Note: the PDK is modified. The flow below ran on ASAP7 with modified .lib files, in which the cells' delays, pin capacitances and power were randomly rescaled. The results are therefore not those of the original ASAP7. The other PDK files (.lef, .gds, wire RC) are unchanged.

### config.mk
export PLATFORM = asap7
export DESIGN_NAME = spi_responder
export DESIGN_NICKNAME = d
export VERILOG_FILES = /design/src/rtl/spi_responder.sv
export SDC_FILE = /design/constraint.sdc
export NUM_CORES = 1
export LEC_CHECK = 0
export BC_NLDM_LIB_FILES = /design/modified/asap7sc7p5t_AO_RVT_FF_nldm_211120.lib /design/modified/asap7sc7p5t_INVBUF_RVT_FF_nldm_220122.lib /design/modified/asap7sc7p5t_OA_RVT_FF_nldm_211120.lib /design/modified/asap7sc7p5t_SIMPLE_RVT_FF_nldm_211120.lib /design/modified/asap7sc7p5t_SEQ_RVT_FF_nldm_220123.lib
export BUFFER_PORTS_ARGS = -buffer_cell BUFx2_ASAP7_75t_R
export CAP_MARGIN = 10
export CORE_MARGIN = 0.5
export CORE_UTILIZATION = 57
export CORNER = BC
export DETAILED_ROUTE_END_ITERATION = 10
export PLACE_DENSITY = 0.8
export SLEW_MARGIN = 30
export SYNTH_ARGS = -nofsm -noshare
export SYNTH_HDL_FRONTEND = slang
export SYNTH_SLANG_ARGS = --single-unit
### constraint.sdc
# times in ps, capacitances in fF
create_clock -name raw_clk -period 540 [get_ports raw_clk]
set_clock_uncertainty 15 [all_clocks]
set_input_delay 108 -clock raw_clk [delete_from_list [all_inputs] [get_ports raw_clk]]
set_output_delay 108 -clock raw_clk [all_outputs]
set_load 3 [all_outputs]
### src/rtl/spi_responder.sv
// spi_responder: SPI mode-0 target with byte handshake to the register file.
// Pins are synchronised into raw_clk; all actions occur three cycles after a pin edge.
module spi_responder #(
  parameter logic [7:0] IDLE_FILL = 8'hff
) (
  input  logic       raw_clk,
  input  logic       reset_n,
  input  logic       sclk,
  input  logic       mosi,
  input  logic       cs_n,
  output logic       miso,
  output logic       miso_oe,
  input  logic [7:0] tx_data,
  input  logic       tx_load,
  output logic       tx_busy,
  output logic [7:0] rx_data,
  output logic       rx_ready,
  input  logic       rx_ready_clear,
  output logic       overrun,
  input  logic       overrun_clear
);
  typedef enum logic {IDLE, ACTIVE} state_t;
  state_t state, state_next;
  logic [2:0] sclk_s, cs_s;
  logic [1:0] mosi_s;
  logic [2:0] bit_count;
  logic [7:0] tx_shift, rx_shift, holding;
  logic start, stop, rise, fall, consume, byte_done;
  always_comb begin
    start = (state == IDLE) && !cs_s[1] && cs_s[2];
    stop = (state == ACTIVE) && cs_s[1] && !cs_s[2];
    // sclk edges are only honoured while selected and not being deselected
    rise = (state == ACTIVE) && !stop && sclk_s[1] && !sclk_s[2];
    fall = (state == ACTIVE) && !stop && !sclk_s[1] && sclk_s[2];
    consume = start || (fall && bit_count == 3'd0);
    byte_done = rise && bit_count == 3'd7;
    state_next = start ? ACTIVE : stop ? IDLE : state;
  end
  always_ff @(posedge raw_clk or negedge reset_n) begin
    if (!reset_n) state <= IDLE;
    else state <= state_next;
  end
  always_ff @(posedge raw_clk or negedge reset_n) begin
    if (!reset_n) begin
      sclk_s <= 3'b000;
      cs_s <= 3'b111;
      mosi_s <= 2'b00;
      bit_count <= 3'd0;
      tx_shift <= 8'd0;
      rx_shift <= 8'd0;
      holding <= 8'd0;
      miso_oe <= 1'b0;
      tx_busy <= 1'b0;
      rx_data <= 8'd0;
      rx_ready <= 1'b0;
      overrun <= 1'b0;
    end else begin
      sclk_s <= {sclk_s[1:0], sclk};
      cs_s <= {cs_s[1:0], cs_n};
      mosi_s <= {mosi_s[0], mosi};
      if (start || stop) begin
        bit_count <= 3'd0;
        miso_oe <= start;
      end else if (rise) begin
        bit_count <= bit_count + 3'd1;
        rx_shift <= {rx_shift[6:0], mosi_s[1]};
      end
      if (consume) tx_shift <= tx_busy ? holding : IDLE_FILL;
      else if (fall) tx_shift <= {tx_shift[6:0], 1'b0};
      // a load in the same cycle as a consume leaves the new byte pending
      if (tx_load) begin
        holding <= tx_data;
        tx_busy <= 1'b1;
      end else if (consume) tx_busy <= 1'b0;
      if (byte_done) rx_data <= {rx_shift[6:0], mosi_s[1]};
      rx_ready <= byte_done || (rx_ready && !rx_ready_clear);
      overrun <= (byte_done && rx_ready && !rx_ready_clear) || (overrun && !overrun_clear);
    end
  end
  assign miso = tx_shift[7];
endmodule

### asap7_excerpts/config.mk
# Excerpt of asap7/config.mk
# The design's config.mk overrides what is set with ?=.
export DONT_USE_CELLS          = *x1p*_ASAP7* *xp*_ASAP7*
export DONT_USE_CELLS          += SDF* ICG*
export IO_PLACER_H             ?= M4
export IO_PLACER_V             ?= M5
export PLACE_DENSITY ?= 0.60
export MIN_ROUTING_LAYER       ?= M2
export MIN_CLK_ROUTING_LAYER   ?= M4
export MAX_ROUTING_LAYER       ?= M7
### asap7_excerpts/tech.lef
# Excerpt of asap7/lef/asap7_tech_1x_201209.lef
LAYER M1
  TYPE ROUTING ;
  DIRECTION VERTICAL ;
  PITCH 0.036 ;
  WIDTH 0.018 ;
END M1
LAYER M2
  TYPE ROUTING ;
  DIRECTION HORIZONTAL ;
  WIDTH 0.018 ;
  PITCH 0.045 0.036 ;
END M2
LAYER M3
  TYPE ROUTING ;
  DIRECTION VERTICAL ;
  PITCH 0.036 ;
  WIDTH 0.018 ;
END M3
LAYER M4
  TYPE ROUTING ;
  DIRECTION HORIZONTAL ;
  PITCH 0.048 ;
  WIDTH 0.024 ;
END M4
LAYER M5
  TYPE ROUTING ;
  DIRECTION VERTICAL ;
  PITCH 0.048 ;
  WIDTH 0.024 ;
END M5
LAYER M6
  TYPE ROUTING ;
  DIRECTION HORIZONTAL ;
  PITCH 0.064 ;
  WIDTH 0.032 ;
END M6
LAYER M7
  TYPE ROUTING ;
  DIRECTION VERTICAL ;
  PITCH 0.064 ;
  WIDTH 0.032 ;
  TYPE ROUTING ;
  DIRECTION VERTICAL ;
END M7
# Excerpt of asap7/lef/asap7sc7p5t_28_R_1x_220121a.lef
SITE asap7sc7p5t
  CLASS CORE ;
  SIZE 0.054 BY 0.270 ;
END asap7sc7p5t
### asap7_excerpts/setRC.tcl
# Excerpt of asap7/setRC.tcl
# kohm/um and fF/um, for estimates until the routed wires are extracted.
set_layer_rc -layer M2 -resistance 4.62311E-02 -capacitance 1.84542E-01
set_layer_rc -layer M3 -resistance 3.63251E-02 -capacitance 1.53955E-01
set_layer_rc -layer M4 -resistance 2.03083E-02 -capacitance 1.89434E-01
set_layer_rc -layer M5 -resistance 1.93005E-02 -capacitance 1.71593E-01
set_layer_rc -layer M6 -resistance 1.18619E-02 -capacitance 1.76146E-01
set_layer_rc -layer M7 -resistance 1.25311E-02 -capacitance 1.47030E-01
set_wire_rc -signal -resistance 3.23151E-02 -capacitance 1.73323E-01
set_wire_rc -clock -resistance 5.13971E-02 -capacitance 1.44549E-01
### asap7_excerpts/modified/cells.lib
/* modified .lib: these are not the original PDK's values */
/* An excerpt, not the whole library; the values are the modified ones that the flow read. Cells:
   for some kinds of gate, the type with the most instances after synthesis of run 1. It also covers
   part of the worst setup path after synthesis of run 1. Delay tables are given for some arcs of
   that path, cut to the rows and columns near its slews and loads. The other tables are samples,
   cut to their first index points. All files have the units and conditions of the first. Everything
   else is left out. */
/* /design/modified/asap7sc7p5t_AO_RVT_FF_nldm_211120.lib (modified) */
library (asap7sc7p5t_AO_RVT_FF_nldm_211120) {
  delay_model : table_lookup;
  capacitive_load_unit (1,ff);
  leakage_power_unit : "1pW";
  time_unit : "1ps";
  voltage_unit : "1V";
  nom_voltage : 0.77;
  lu_table_template (delay_template_7x7_x1) {
    variable_1 : input_net_transition;
    variable_2 : total_output_net_capacitance;
  }
  power_lut_template (power_template_7x7_x1) {
    variable_1 : input_transition_time;
    variable_2 : total_output_net_capacitance;
  }
  cell (AO21x1_ASAP7_75t_R) {
    area : 0.08748;
    pin (Y) {
      direction : output;
      function : "(A1 * A2) + (B)";
      timing () {
        related_pin : "A1";
        timing_sense : positive_unate;
        timing_type : combinational;
        cell_fall (delay_template_7x7_x1) {
          index_1 ("10, 20");
          index_2 ("0.72, 1.44, 2.88");
          values ( \
            "30.2392, 34.43, 41.7028", \
            "35.7617, 39.9869, 47.2733" \
          );
        }
      }
    }
    pin (A1) {
      direction : input;
      capacitance : 0.514607;
    }
    pin (A2) {
      direction : input;
      capacitance : 0.526364;
    }
    pin (B) {
      direction : input;
      capacitance : 0.526604;
    }
  }
  cell (AOI21x1_ASAP7_75t_R) {
    area : 0.11664;
    leakage_power () {
      value : 112.302;
    }
    pin (Y) {
      direction : output;
      function : "(!A1 * !B) + (!A2 * !B)";
      internal_power () {
        related_pin : "B";
        when : "(!A1 * !A2)";
        rise_power (power_template_7x7_x1) {
          index_1 ("5, 10");
          index_2 ("0.36, 0.72, 1.44");
          values ( \
            "0.376768, 0.382315, 0.38808", \
            "0.370427, 0.373505, 0.378934" \
          );
        }
      }
    }
    pin (A1) {
      direction : input;
      capacitance : 1.02903;
    }
    pin (A2) {
      direction : input;
      capacitance : 0.904509;
    }
    pin (B) {
      direction : input;
      capacitance : 1.03054;
    }
  }
}
/* /design/modified/asap7sc7p5t_INVBUF_RVT_FF_nldm_220122.lib (modified) */
library (asap7sc7p5t_INVBUF_RVT_FF_nldm_211120) {
  lu_table_template (delay_template_7x7_x1) {
    variable_1 : input_net_transition;
    variable_2 : total_output_net_capacitance;
  }
  cell (BUFx2_ASAP7_75t_R) {
    area : 0.0729;
    leakage_power () {
      value : 163.52;
    }
    pin (Y) {
      direction : output;
      function : "A";
    }
    pin (A) {
      direction : input;
      capacitance : 0.69245;
    }
  }
  cell (BUFx3_ASAP7_75t_R) {
    area : 0.08748;
    pin (Y) {
      direction : output;
      function : "A";
      timing () {
        related_pin : "A";
        timing_sense : positive_unate;
        timing_type : combinational;
        cell_rise (delay_template_7x7_x1) {
          index_1 ("20, 40");
          index_2 ("1.44, 2.88");
          values ( \
            "21.0479, 23.2684", \
            "25.798, 28.1009" \
          );
        }
        cell_fall (delay_template_7x7_x1) {
          index_1 ("10, 20");
          index_2 ("1.44, 2.88, 5.76, 11.52");
          values ( \
            "18.3396, 20.4831, 24.0868, 30.4703", \
            "22.4418, 24.5801, 28.1907, 34.5912" \
          );
        }
      }
    }
    pin (A) {
      direction : input;
      capacitance : 0.832216;
    }
  }
  cell (INVx1_ASAP7_75t_R) {
    area : 0.04374;
    leakage_power () {
      value : 41.4226;
    }
    pin (Y) {
      direction : output;
      function : "!A";
    }
    pin (A) {
      direction : input;
      capacitance : 0.622182;
    }
  }
  cell (INVx5_ASAP7_75t_R) {
    area : 0.10206;
    pin (Y) {
      direction : output;
      function : "!A";
      timing () {
        related_pin : "A";
        timing_sense : negative_unate;
        timing_type : combinational;
        cell_fall (delay_template_7x7_x1) {
          index_1 ("80, 160");
          index_2 ("2.88, 5.76");
          values ( \
            "11.5354, 16.5007", \
            "13.6627, 20.3208" \
          );
        }
      }
    }
    pin (A) {
      direction : input;
      capacitance : 2.93786;
    }
  }
}
/* /design/modified/asap7sc7p5t_OA_RVT_FF_nldm_211120.lib (modified) */
library (asap7sc7p5t_OA_RVT_FF_nldm_211120) {
  lu_table_template (delay_template_7x7_x1) {
    variable_1 : input_net_transition;
    variable_2 : total_output_net_capacitance;
  }
  cell (OA21x2_ASAP7_75t_R) {
    area : 0.10206;
    leakage_power () {
      value : 195.348;
    }
    pin (Y) {
      direction : output;
      function : "(A1 * B) + (A2 * B)";
      timing () {
        related_pin : "A1";
        timing_sense : positive_unate;
        timing_type : combinational;
        cell_rise (delay_template_7x7_x1) {
          index_1 ("5, 10, 20");
          index_2 ("1.44, 2.88, 5.76");
          values ( \
            "18.9361, 22, 27.248", \
            "20.7055, 23.7701, 29.0141", \
            "24.0979, 27.1309, 32.3642" \
          );
        }
      }
    }
    pin (A1) {
      direction : input;
      capacitance : 0.643091;
    }
    pin (A2) {
      direction : input;
      capacitance : 0.67443;
    }
    pin (B) {
      direction : input;
      capacitance : 0.661774;
    }
  }
}
/* /design/modified/asap7sc7p5t_SIMPLE_RVT_FF_nldm_211120.lib (modified) */
library (asap7sc7p5t_SIMPLE_RVT_FF_nldm_250407) {
  lu_table_template (delay_template_7x7) {
    variable_1 : input_net_transition;
    variable_2 : total_output_net_capacitance;
  }
  power_lut_template (power_template_7x7) {
    variable_1 : input_transition_time;
    variable_2 : total_output_net_capacitance;
  }
  cell (AND2x2_ASAP7_75t_R) {
    area : 0.08748;
    cell_leakage_power : 182.779;
    leakage_power () {
      value : 182.779;
    }
    pin (Y) {
      direction : output;
      function : "(A * B)";
      timing () {
        related_pin : "A";
        timing_sense : positive_unate;
        timing_type : combinational;
        cell_rise (delay_template_7x7) {
          index_1 ("5, 10");
          index_2 ("1.44, 2.88");
          values ( \
            "19.9373, 23.3512", \
            "21.2681, 24.6787" \
          );
        }
      }
      internal_power () {
        related_pin : "B";
        rise_power (power_template_7x7) {
          index_1 ("5, 10");
          index_2 ("1.44, 2.88, 5.76");
          values ( \
            "0.531276, 0.549017, 0.566093", \
            "0.523243, 0.53875, 0.557554" \
          );
        }
      }
    }
    pin (A) {
      direction : input;
      capacitance : 0.537251;
    }
    pin (B) {
      direction : input;
      capacitance : 0.54816;
    }
  }
  cell (MAJx2_ASAP7_75t_R) {
    area : 0.13122;
    cell_leakage_power : 259.471;
    leakage_power () {
      value : 259.471;
    }
    pin (Y) {
      direction : output;
      function : "(A * B) + (A * C) + (B * C)";
      timing () {
        related_pin : "A";
        timing_sense : positive_unate;
        timing_type : combinational;
        cell_rise (delay_template_7x7) {
          index_1 ("5, 10");
          index_2 ("1.44, 2.88, 5.76");
          values ( \
            "24.6163, 28.4248, 34.94", \
            "26.7558, 30.5584, 37.0577" \
          );
        }
      }
    }
    pin (A) {
      direction : input;
      capacitance : 0.554475;
    }
    pin (B) {
      direction : input;
      capacitance : 1.05059;
    }
    pin (C) {
      direction : input;
      capacitance : 0.90473;
    }
  }
  cell (NAND2x1_ASAP7_75t_R) {
    area : 0.08748;
    cell_leakage_power : 127.79;
    leakage_power () {
      value : 127.79;
    }
    pin (Y) {
      direction : output;
      function : "(!A) + (!B)";
      timing () {
        related_pin : "A";
        timing_sense : negative_unate;
        timing_type : combinational;
        cell_rise (delay_template_7x7) {
          index_1 ("5, 10");
          index_2 ("0.72, 1.44");
          values ( \
            "14.7344, 18.5387", \
            "17.8486, 21.6756" \
          );
        }
      }
    }
    pin (A) {
      direction : input;
      capacitance : 1.32715;
    }
    pin (B) {
      direction : input;
      capacitance : 1.32908;
    }
  }
  cell (NOR2x1_ASAP7_75t_R) {
    area : 0.08748;
    cell_leakage_power : 76.149;
    leakage_power () {
      value : 76.149;
    }
    pin (Y) {
      direction : output;
      function : "(!A * !B)";
    }
    pin (A) {
      direction : input;
      capacitance : 1.37269;
    }
    pin (B) {
      direction : input;
      capacitance : 1.39128;
    }
  }
  cell (NOR2x2_ASAP7_75t_R) {
    area : 0.1458;
    pin (Y) {
      direction : output;
      function : "(!A * !B)";
      timing () {
        related_pin : "B";
        timing_sense : negative_unate;
        timing_type : combinational;
        cell_rise (delay_template_7x7) {
          index_1 ("10, 20, 40, 80");
          index_2 ("5.76, 11.52");
          values ( \
            "21.4466, 33.4491", \
            "26.464, 38.528", \
            "33.824, 48.5002", \
            "43.5496, 62.8694" \
          );
        }
      }
    }
    pin (A) {
      direction : input;
      capacitance : 2.65647;
    }
    pin (B) {
      direction : input;
      capacitance : 2.80549;
    }
  }
  cell (OR4x2_ASAP7_75t_R) {
    area : 0.11664;
    pin (Y) {
      direction : output;
      function : "(A) + (B) + (C) + (D)";
      timing () {
        related_pin : "C";
        timing_sense : positive_unate;
        timing_type : combinational;
        cell_fall (delay_template_7x7) {
          index_1 ("10, 20, 40");
          index_2 ("2.88, 5.76");
          values ( \
            "44.5014, 51.1101", \
            "46.6788, 53.2875", \
            "50.9422, 57.5616" \
          );
        }
      }
    }
    pin (A) {
      direction : input;
      capacitance : 0.847469;
    }
    pin (B) {
      direction : input;
      capacitance : 0.792021;
    }
    pin (C) {
      direction : input;
      capacitance : 0.789071;
    }
    pin (D) {
      direction : input;
      capacitance : 0.812332;
    }
  }
  cell (OR5x2_ASAP7_75t_R) {
    area : 0.13122;
    cell_leakage_power : 180.305;
    leakage_power () {
      value : 180.305;
    }
    pin (Y) {
      direction : output;
      function : "(A) + (B) + (C) + (D) + (E)";
    }
    pin (A) {
      direction : input;
      capacitance : 0.731769;
    }
    pin (B) {
      direction : input;
      capacitance : 0.67408;
    }
    pin (C) {
      direction : input;
      capacitance : 0.671515;
    }
    pin (D) {
      direction : input;
      capacitance : 0.671355;
    }
    pin (E) {
      direction : input;
      capacitance : 0.7255;
    }
  }
  cell (TIEHIx1_ASAP7_75t_R) {
    area : 0.04374;
    cell_leakage_power : 2.11887;
    leakage_power () {
      value : 2.11887;
    }
    pin (H) {
      direction : output;
      function : "1";
    }
  }
}
/* /design/modified/asap7sc7p5t_SEQ_RVT_FF_nldm_220123.lib (modified) */
library (asap7sc7p5t_SEQ_RVT_FF_nldm_220123) {
  lu_table_template (delay_template_7x7) {
    variable_1 : input_net_transition;
    variable_2 : total_output_net_capacitance;
  }
  power_lut_template (passive_power_template_7x1) {
    variable_1 : input_transition_time;
  }
  cell (DFFASRHQNx1_ASAP7_75t_R) {
    area : 0.37908;
    leakage_power () {
      value : 356.555;
    }
    pin (QN) {
      direction : output;
      function : "IQN";
      timing () {
        related_pin : "CLK";
        timing_sense : non_unate;
        timing_type : rising_edge;
        cell_rise (delay_template_7x7) {
          index_1 ("5, 10");
          index_2 ("5.76, 11.52");
          values ( \
            "106.928, 138.373", \
            "109.843, 141.358" \
          );
        }
      }
    }
    pin (CLK) {
      direction : input;
      capacitance : 0.548436;
      internal_power () {
        when : "(!D * !RESETN * !SETN * !QN)";
        rise_power (passive_power_template_7x1) {
          index_1 ("5, 10");
          values ( \
            "0.404745, 0.398889" \
          );
        }
      }
    }
    pin (D) {
      direction : input;
      capacitance : 0.679538;
    }
    pin (RESETN) {
      direction : input;
      capacitance : 0.875171;
    }
    pin (SETN) {
      direction : input;
      capacitance : 1.26926;
    }
    ff (IQN,IQNN) {
      clear : "!SETN";
      clocked_on : "CLK";
      next_state : "!D";
      preset : "!RESETN";
    }
  }
}
# results with the modified .lib
* The excerpt's cells in the synthesized netlist of run 1
Instances and area:
- DFFASRHQNx1 | number 46, area of all instances 17.438 µm²
- INVx1 | number 25, area of all instances 1.094 µm²
- AOI21x1 | number 22, area of all instances 2.566 µm²
- AO21x1 | number 20, area of all instances 1.750 µm²
- AND2x2 | number 16, area of all instances 1.400 µm²
- NOR2x1 | number 15, area of all instances 1.312 µm²
- NAND2x1 | number 4, area of all instances 0.350 µm²
- BUFx2 | number 4, area of all instances 0.292 µm²
- OA21x2 | number 3, area of all instances 0.306 µm²
- BUFx3 | number 3, area of all instances 0.262 µm²
- NOR2x2 | number 1, area of all instances 0.146 µm²
- MAJx2 | number 1, area of all instances 0.131 µm²
- OR5x2 | number 1, area of all instances 0.131 µm²
- OR4x2 | number 1, area of all instances 0.117 µm²
- INVx5 | number 1, area of all instances 0.102 µm²
- TIEHIx1 | number 1, area of all instances 0.044 µm²
- other types (9) | number 18, area of all instances 1.866 µm²
- all cells | number 182, area of all instances 29.306 µm²

* Cell delays on the worst setup path before layout of run 1
No wires, ideal clock.
Start of the path: path type flip-flop to flip-flop, clock arrival at the launching flip-flop 0.0 ps
Arcs:
- DFFASRHQNx1 | arc CLK to QN, edges rise to rise, input transition 0.0 ps, load 6.11 fF, cell delay 105.9 ps
- INVx5 | arc A to Y, edges rise to fall, input transition 87.5 ps, load 1.86 fF, cell delay 9.9 ps
- AO21x1 | arc A1 to Y, edges fall to fall, input transition 16.5 ps, load 0.83 fF, cell delay 34.5 ps
- BUFx3 | arc A to Y, edges fall to fall, input transition 17.2 ps, load 4.85 fF, cell delay 25.9 ps
- OR4x2 | arc C to Y, edges fall to fall, input transition 15.3 ps, load 4.75 fF, cell delay 50.0 ps
- NOR2x2 | arc B to Y, edges fall to rise, input transition 26.9 ps, load 8.18 fF, cell delay 34.4 ps
- AO32x1 | arc A3 to Y, edges rise to rise, input transition 60.1 ps, load 0.83 fF, cell delay 43.6 ps
- BUFx3 | arc A to Y, edges rise to rise, input transition 21.4 ps, load 0.68 fF, cell delay 20.2 ps
At the end point: arrival 324.5 ps, data required time 496.9 ps, slack 172.4 ps

# results with the modified .lib
==> flow_metrics.env, run 1 <==
export IMPL_wire_per_inst_um=1.30
export IMPL_finalSetupViolations=0
export IMPL_dieArea_um2=66.7
export IMPL_critPathLaunchType="register"
export IMPL_clock_latency_ps=58
export IMPL_ios=29
export IMPL_cts_sinks=46
export IMPL_overflow=0
export IMPL_synth_top_area_share_pct=59.5
export IMPL_ys_flop_type="DFFASRHQNx1"
export IMPL_vias_per_cell=5.70
export IMPL_finalNetCount=271
export IMPL_buffer_ports_inserted=28
export IMPL_drtIter0Drc=34
export IMPL_grtUsageTotal_pct=8.30
export IMPL_ys_seq_area_share_pct=59.5
export IMPL_antenna_cells=0
export IMPL_synthToLayoutAreaGrowth_pct=19.8
export IMPL_postRouteAntennaNets=0
export IMPL_crit_fanout=17
export IMPL_r2r_cells=5
export IMPL_rows=26
export IMPL_synth_distinct_cells=25
export IMPL_gp_congestion=0.528
export IMPL_most_common_layout_cells="46 x DFFASRHQNx1, 46 x TIEHIx1, 33 x BUFx2"
export IMPL_pwr_density_cell_nw_per_um2=9160
export IMPL_finalMaxSlewViolations=0
export IMPL_synth_area_leaders="DFFASRHQNx1 60%, AOI21x1 8.8%, AO21x1 6.0%"
export IMPL_die_h_um=8.17
export IMPL_ys_warnings_count=1
export IMPL_htree_num_levels=2
export IMPL_core_um2=50.0
export IMPL_netlist_area_um2=29.3
export IMPL_worstPathRequired_ps=559
export IMPL_hp_class="primary input to register"
export IMPL_cts_hold_buffers=0
export IMPL_power_leakage_uw=0.0265
export IMPL_max_slew_margin_pct=34.8
export IMPL_async_reset_ff_share_pct=100
export IMPL_ys_ff_latch=46
export IMPL_rsz0062_at_grt="no"
export IMPL_max_freq_ghz=2.59
export IMPL_crit_arrival_ps=405
export IMPL_cts_clk_slew_worst_paths_ps=41
export IMPL_grt_pass1_wl_um=698
export IMPL_hpwl_um=294
export IMPL_crit_type="register to register"
export IMPL_hold_depth=1
export IMPL_fin_util_pct=70.1
export IMPL_cap_violations=0
export IMPL_first_pass_iters=2
export IMPL_cts_buffer_depth=2
export IMPL_end_kind="register"
export IMPL_start_util_pct=58.6
export IMPL_cts_tree="done"
export IMPL_die_w_um=8.17
export IMPL_fin_crit_ps=386
export IMPL_drc=0
export IMPL_cts_buffers=5
export IMPL_grt_max_degree=47
export IMPL_worstMarginPinSlew_ps=209
export IMPL_yosysTopAreaCell="DFFASRHQNx1"
export IMPL_final_hold_viol_count=0
export IMPL_finalWirelength_um=401
export IMPL_postSynthAreaPerCell_um2=0.161
export IMPL_fin_crit_sh_pct=71.4
export IMPL_ir_drop_v=0.00203
export IMPL_drive_gt1_share_pct=25.0
export IMPL_first_global_vias=1593
export IMPL_outcome="finished clean"
export IMPL_cts_repair_resized=0
export IMPL_clk_root_buffer_cell="BUFx2"
export IMPL_cts_setup_buffers=0
export IMPL_vias=1755
export IMPL_syn_inst=182
export IMPL_setup_tns_ps=0
final timing paths:
kind	from	to	slack, ps
setup / recovery	cs_s[1]	tx_busy	154
hold / removal	cs_n	cs_s[0]	17
setup reg to reg	cs_s[1]	tx_busy	154
hold reg to reg	cs_s[0]	cs_s[1]	40
max in group asynchronous	reset_n	cs_s[2]	350
min in group asynchronous	reset_n	mosi_s[0]	39
per-stage QoR:
step | hold WS, ps | area [um2] | instances | power, uW | worst slack [ps]
CTS | 16.5 | 35.1 | 308 | 322 | 156
detailed placement | 42.4 | 34.3 | 300 | 238 | 163
finish | 17.4 | 35.1 | 308 | 321 | 154
global placement | 41.6 | 34.3 | 300 | 237 | 169
global route | 12.1 | 35.1 | 308 | 330 | 148
floorplan | 41.6 | 31.3 | 227 | 227 | 172
flip-flops by register name, indices dropped and copies added, names as in the netlist:
register	cells
overrun	1
bit_count	3
mosi_s	2
state	1
tx_busy	1
tx_shift	8
rx_shift	7
rx_ready	1
holding	8
sclk_s	3
cs_s	3
rx_data	8
synthesized netlist by cell type (3+ instances only):
library cell,n
BUFx3,3
DFFASRHQNx1,46
AO21x1,20
INVx1,25
NAND2x1,4
BUFx2,4
OA21x2,3
AND3x1,10
NOR2x1,15
AOI21x1,22
AND2x2,16
report_power, final:
group	switching [uW]	leakage [uW]	internal, uW
clock	42.9	0.00114	43.9
combinational	31.2	0.0156	30.7
sequential	20.2	0.00977	153
total	94.2	0.0265	227
cell families after synthesis:
kind of cell | share of synthesized area [%]
AO/OA/AOI/OAI | 17.7
adder cells (fa/ha/maj) | 0.448
buffers and inverters | 5.97
flip-flops | 59.5
other | 0.149
AND/OR/NAND/NOR | 16.3
critical path, cell delays in order (launching register included):
cell         delay [ps]
DFFASRHQNx1         127
INVx5                15
AO21x1               52
OAI22x1              63
AO21x1               67
NAND2x1              21
cell type report:
type / instances / area (um2)
clock buffer: 7 / 0.773
clock inverter: 1 / 0.0437
fill: 262 / 14.9
inverter: 26 / 1.20
multi-input combinational: 102 / 10.1
sequential: 46 / 17.4
tap: 52 / 1.52
tie: 46 / 2.01
timing repair buffer: 28 / 2.04
routing by layer:
| metal | global-route usage (%) | vias up | wire [um] |
|---|---|---|---|
| M1 | - | 686 | - |
| M2 | 18.9 | 956 | 144 |
| M3 | 16.7 | 98 | 214 |
| M4 | 2.98 | 15 | 32 |
| M5 | 2.41 | 0 | 9 |
| M6 | 0 | 0 | 0 |
| M7 | 0 | - | 0 |
Power figures use the tool's default switching activity.
==> run 2: changes to the inputs <==
Settings changed: CORE_UTILIZATION 57 to 52, PLACE_DENSITY 0.8 to 0.77.
Clock period 540 ps to 340 ps, I/O delays scaled along.
# results with the modified .lib
==> flow_metrics.env, run 2 (synthesis gave the netlist of run 1 again) <==
export IMPL_fin_crit_ps=329
export IMPL_wl_m4_um=37
export IMPL_worstSetupStartpoint="cs_s[1]"
export IMPL_fin_util_pct=68.7
export IMPL_antenna_cells=0
export IMPL_ir_drop_v=0.00331
export IMPL_cts_buffers=5
export IMPL_grt_pass1_wl_um=745
export IMPL_cts_tree="done"
export IMPL_seqPwrFrac_pct=51.8
export IMPL_final_hold_viol_count=0
export IMPL_drtIter0Drc=7
export IMPL_max_freq_ghz=3.04
export IMPL_critPathLaunchType="register"
export IMPL_core_um2=54.3
export IMPL_outcome="finished clean"
export IMPL_hpwl_um=317
export IMPL_setup_tns_ps=0
export IMPL_clk_root_buffer_cell="BUFx2"
export IMPL_worstPathRequired_ps=359
export IMPL_finalMaxSlewViolations=0
export IMPL_r2r_cells=6
export IMPL_drc=0
export IMPL_rows=27
export IMPL_ios=29
export IMPL_vias=1860
export IMPL_die_w_um=8.51
export IMPL_max_slew_margin_pct=70.4
export IMPL_largestRegisters="holding: 8 flops, rx_data: 8 flops, tx_shift: 8 flops"
export IMPL_die_h_um=8.51
export IMPL_power_leakage_uw=0.0298
export IMPL_combPwrFrac_pct=21.1
export IMPL_dieArea_um2=72.4
export IMPL_most_common_layout_cells="49 x BUFx2, 46 x DFFASRHQNx1, 46 x TIEHIx1"
export IMPL_fin_crit_sh_pct=96.9
export IMPL_finalNetCount=297
export IMPL_finalWirelength_um=436
export IMPL_wire_per_inst_um=1.30
export IMPL_drive_gt1_share_pct=32.6
export IMPL_cts_clk_slew_worst_paths_ps=42
export IMPL_finalSetupViolations=0
export IMPL_postRouteAntennaNets=0
export IMPL_dp_cells=311
export IMPL_finalNonFillerCells=336
export IMPL_pwr_share_clk_pct=27.1
export IMPL_hp_class="primary input to async pin"
export IMPL_cap_violations=0
export IMPL_grtUsageTotal_pct=8.55
export IMPL_p_int_uw=371
export IMPL_wl_m3_um=215
export IMPL_grt_max_degree=23
export IMPL_rsz0062_at_grt="no"
export IMPL_end_kind="register"
export IMPL_htree_num_levels=2
export IMPL_synthToLayoutAreaGrowth_pct=27.4
export IMPL_critPathCapture="rx_data[0]"
export IMPL_start_util_pct=53.9
export IMPL_r2r_start="cs_s[1]"
export IMPL_crit_type="register to register"
export IMPL_cts_buffer_depth=2
export IMPL_buffer_ports_inserted=28
export IMPL_clock_latency_ps=58
export IMPL_switchingPower_uw=153
export IMPL_switching_share_pct=29.2
export IMPL_cts_sinks=46
export IMPL_r2r_slack_ps=11
export IMPL_first_global_vias=1759
export IMPL_crit_fanout=9
export IMPL_final_common_cell="BUFx2"
export IMPL_crit_arrival_ps=349
export IMPL_first_pass_iters=2
export IMPL_wl_m2_um=168
export IMPL_vias_per_cell=5.54
export IMPL_worstMarginPinSlew_ps=94.8
export IMPL_gp_congestion=0.514
export IMPL_overflow=0
export IMPL_pwr_density_cell_nw_per_um2=14100
export IMPL_r2r_end="rx_data[0]"
run 2: changes by cell type in the layout (fill, tap and decap cells not counted), sizes merged:
cell,delta
BUF,+26
run 2: stage by stage:
| stage | area (um2) | power [uW] | worst slack, ps | hold WS, ps |
|---|---|---|---|---|
| after floorplan | 31.3 | 361 | -27.5 | 3.74 |
| after detailed placement | 35.2 | 383 | 11.4 | 42.3 |
| after CTS | 37.1 | 526 | 2.97 | 0.0331 |
| final | 37.3 | 525 | 10.7 | 4.63 |
| after global placement | 35.2 | 382 | 14.6 | 42.1 |
| after global routing | 37.3 | 540 | 4.51 | 1.04 |
run 2: layout make-up:
type,count,area [um2]
Sequential cell,46,17.4
Fill cell,282,17.0
Multi-Input combinational cell,102,10.1
Timing Repair Buffer,54,4.14
Tie cell,46,2.01
Tap cell,54,1.57
Inverter,26,1.20
Clock buffer,7,0.773
Clock inverter,1,0.102
run 2: repair_timing:
item | CTS | global route
hold endpoints to repair | 30 | 1
hold buffers | 15 | 1
setup buffers | 0 | 1
gates resized for setup | 0 | 1
setup endpoints to repair | 0 | 17
run 2: worst min-delay path by stage:
stage	endpoint	from	cells past startpoint	slack (ps)
2_1_floorplan	cs_s[0]	reset_n	0	4
3_3_place_gp	sclk_s[1]	sclk_s[0]	1	42
4_1_cts	holding[2]	tx_data[2]	2	0.03
5_1_grt	cs_s[0]	reset_n	3	1
3_5_place_dp	sclk_s[1]	sclk_s[0]	1	42
6_report	cs_s[0]	reset_n	3	5
run 2: power by group through the flow:
stage          Clock, uW  Combinational [uW]  Sequential (uW)
3_5_place_dp           0                 105              278
4_1_cts              144                 110              272
3_3_place_gp           0                 104              278
5_1_grt              150                 116              274
6_report             142                 111              272
2_1_floorplan          0                85.0              276
run 2: critical path: stages (launching register included):
cell and delay [ps]:
DFFASRHQNx1 88, BUFx3 30, INVx5 7, AO21x2 47, OR5x2 68, AND2x2 31, AOI21x1 19
run 2: routing by layer:
| metal | up-vias | track usage [%] | part of all wire, % |
|---|---|---|---|
| M3 | 95 | 15.8 | 49 |
| M6 | 0 | 0 | 0 |
| M5 | 0 | 3.25 | 3.4 |
| M2 | 1004 | 20.9 | 39 |
| M4 | 23 | 2.57 | 8.5 |
| M7 | - | 0 | 0 |
| M1 | 738 | - | - |
==> run 3: changes to the inputs <==
Settings changed: PLACE_DENSITY 0.77 to 0.88.
# results with the modified .lib
==> flow_metrics.env, run 3 (synthesis gave the netlist of run 1 again) <==
export IMPL_largestRegisters="holding: 8 flops, rx_data: 8 flops, tx_shift: 8 flops"
export IMPL_critPathLaunchType="register"
export IMPL_die_w_um=8.51
export IMPL_r2r_start="cs_s[1]"
export IMPL_r2r_cells=6
export IMPL_most_common_layout_cells="48 x BUFx2, 46 x DFFASRHQNx1, 46 x TIEHIx1"
export IMPL_max_stage_delay_ps=88
export IMPL_pwr_share_clk_pct=20.1
export IMPL_cts_tree="done"
export IMPL_overflow=0
export IMPL_max_freq_ghz=2.99
export IMPL_setup_tns_ps=0
export IMPL_crit_arrival_ps=352
export IMPL_dpl_worst_slack_ps=0.951
export IMPL_core_um2=54.3
export IMPL_finalNonFillerCells=334
export IMPL_dieArea_um2=72.4
export IMPL_wire_per_inst_um=1.33
export IMPL_hpwl_um=319
export IMPL_cts_sinks=46
export IMPL_cts_buffers=5
export IMPL_outcome="finished clean"
export IMPL_final_hold_viol_count=0
export IMPL_switching_share_pct=31.7
export IMPL_vias=1893
export IMPL_r2r_slack_ps=6
export IMPL_critical_path_cell_chain="BUFx3 -> INVx5 -> AO21x1 -> OR5x2 -> AND2x2 -> AOI21x1"
export IMPL_hp_class="primary input to register"
export IMPL_finalMaxSlewViolations=0
export IMPL_grt_max_degree=29
export IMPL_combPwrFrac_pct=23.2
export IMPL_max_slew_margin_pct=57.1
export IMPL_die_h_um=8.51
export IMPL_cts_clk_slew_worst_paths_ps=42
export IMPL_ir_drop_v=0.00261
export IMPL_start_util_pct=53.9
export IMPL_fin_crit_sh_pct=98.3
export IMPL_wl_m3_um=228
export IMPL_gp_congestion=0.505
export IMPL_wl_m2_um=168
export IMPL_vias_per_cell=5.67
export IMPL_power_leakage_uw=0.0288
export IMPL_final_common_cell="BUFx2"
export IMPL_grt_pass1_wl_um=771
export IMPL_p_int_uw=328
export IMPL_clk_root_buffer_cell="BUFx2"
export IMPL_fin_crit_ps=334
export IMPL_worstPathRequired_ps=358
export IMPL_crit_family="simple AND/OR/NAND/NOR gates"
export IMPL_first_global_vias=1775
export IMPL_drtIter0Drc=52
export IMPL_first_pass_iters=2
export IMPL_worstMarginPinSlew_ps=137
export IMPL_clock_latency_ps=59
export IMPL_ff_latch_area_um2=17.4
export IMPL_slowest_stage="DFFASRHQNx1"
export IMPL_cts_buffer_depth=2
export IMPL_synthToLayoutAreaGrowth_pct=25.8
export IMPL_wl_m4_um=31
export IMPL_crit_type="register to register"
export IMPL_seqPwrFrac_pct=56.7
export IMPL_crit_buf_inv=2
export IMPL_cap_violations=0
export IMPL_finalSetupViolations=0
export IMPL_end_kind="register"
export IMPL_finalNetCount=295
export IMPL_whs_endpoint="overrun"
export IMPL_drive_gt1_share_pct=31.4
export IMPL_multi_input_area_um2=10.1
export IMPL_fill_cells=276
export IMPL_setup_slack_ps=5.89
export IMPL_antenna_cells=0
export IMPL_drc=0
export IMPL_pwr_density_cell_nw_per_um2=13000
export IMPL_hold_depth=3
export IMPL_rsz0062_at_grt="no"
export IMPL_hp_start="overrun_clear"
export IMPL_buffer_ports_inserted=28
export IMPL_htree_num_levels=2
export IMPL_r2r_end="rx_data[0]"
export IMPL_postRouteAntennaNets=0
export IMPL_rows=27
export IMPL_grtUsageTotal_pct=8.79
export IMPL_dp_cells=310
export IMPL_crit_fanout=9
export IMPL_switchingPower_uw=152
export IMPL_ios=29
export IMPL_finalWirelength_um=444
[run 3: cell count changes in the layout (fill, tap and decap cells not counted), sizes merged]
cell,delta
BUF,-4
INV,+2
[run 3: area by class of cell]
cell class                 count  area share, %
multi-input combinational    102           27.5
timing repair buffer          52           10.8
inverter                      26           3.24
tie                           46           5.46
sequential                    46           47.3
tap                           54           4.27
clock buffer                   5          0.989
clock inverter                 3          0.474
[run 3: power groups by stage]
stage,registers [uW],logic (uW),clock network [uW]
floorplan,276,85.0,0
global placement,278,103,0
detailed placement,278,104,0
CTS,272,110,97.8
global route,274,117,103
finish,272,111,96.3
[run 3: through the flow]
stage          power, uW  hold WS, ps  area (um2)  utilization, %
2_1_floorplan        361         3.74        31.3               -
3_3_place_gp         381         41.9        35.1            64.6
3_5_place_dp         383         42.3        35.1            64.6
4_1_cts              480        0.197        36.7            67.6
5_1_grt              494        0.812        36.9            67.9
6_report             479         3.69        36.9            67.9
[run 3: how the worst max path moves through the flow]
stage	startpoint	to	slack [ps]	cells past startpoint
floorplan	cs_s[1]	overrun	-27	7
global placement	state	bit_count[1]	12	5
detailed placement	state	bit_count[1]	1	5
CTS	cs_s[1]	bit_count[1]	9	7
global route	cs_s[1]	bit_count[1]	0.7	7
finish	cs_s[1]	rx_data[0]	6	6
[run 3: worst reg2reg max path, stage by stage, from the launching register on]
cell,delay [ps]
DFFASRHQNx1,88
BUFx3,29
INVx5,8
AO21x1,47
OR5x2,71
AND2x2,32
AOI21x1,19
[run 3: repair_timing]
item,CTS,global route
hold buffers,13,2
setup buffers,1,0
endpoints found under the setup margin,1,0
endpoints found under the hold margin,33,5
resized for setup,1,0
[run 3: layer usage]
layer / vias up / part of all wire (%) / track usage [%]
M7: - / 0 / 0
M4: 23 / 7.0 / 2.57
M2: 1049 / 38 / 20.7
M5: 0 / 3.4 / 3.50
M1: 734 / - / -
M6: 0 / 0 / 0
M3: 87 / 51 / 16.7
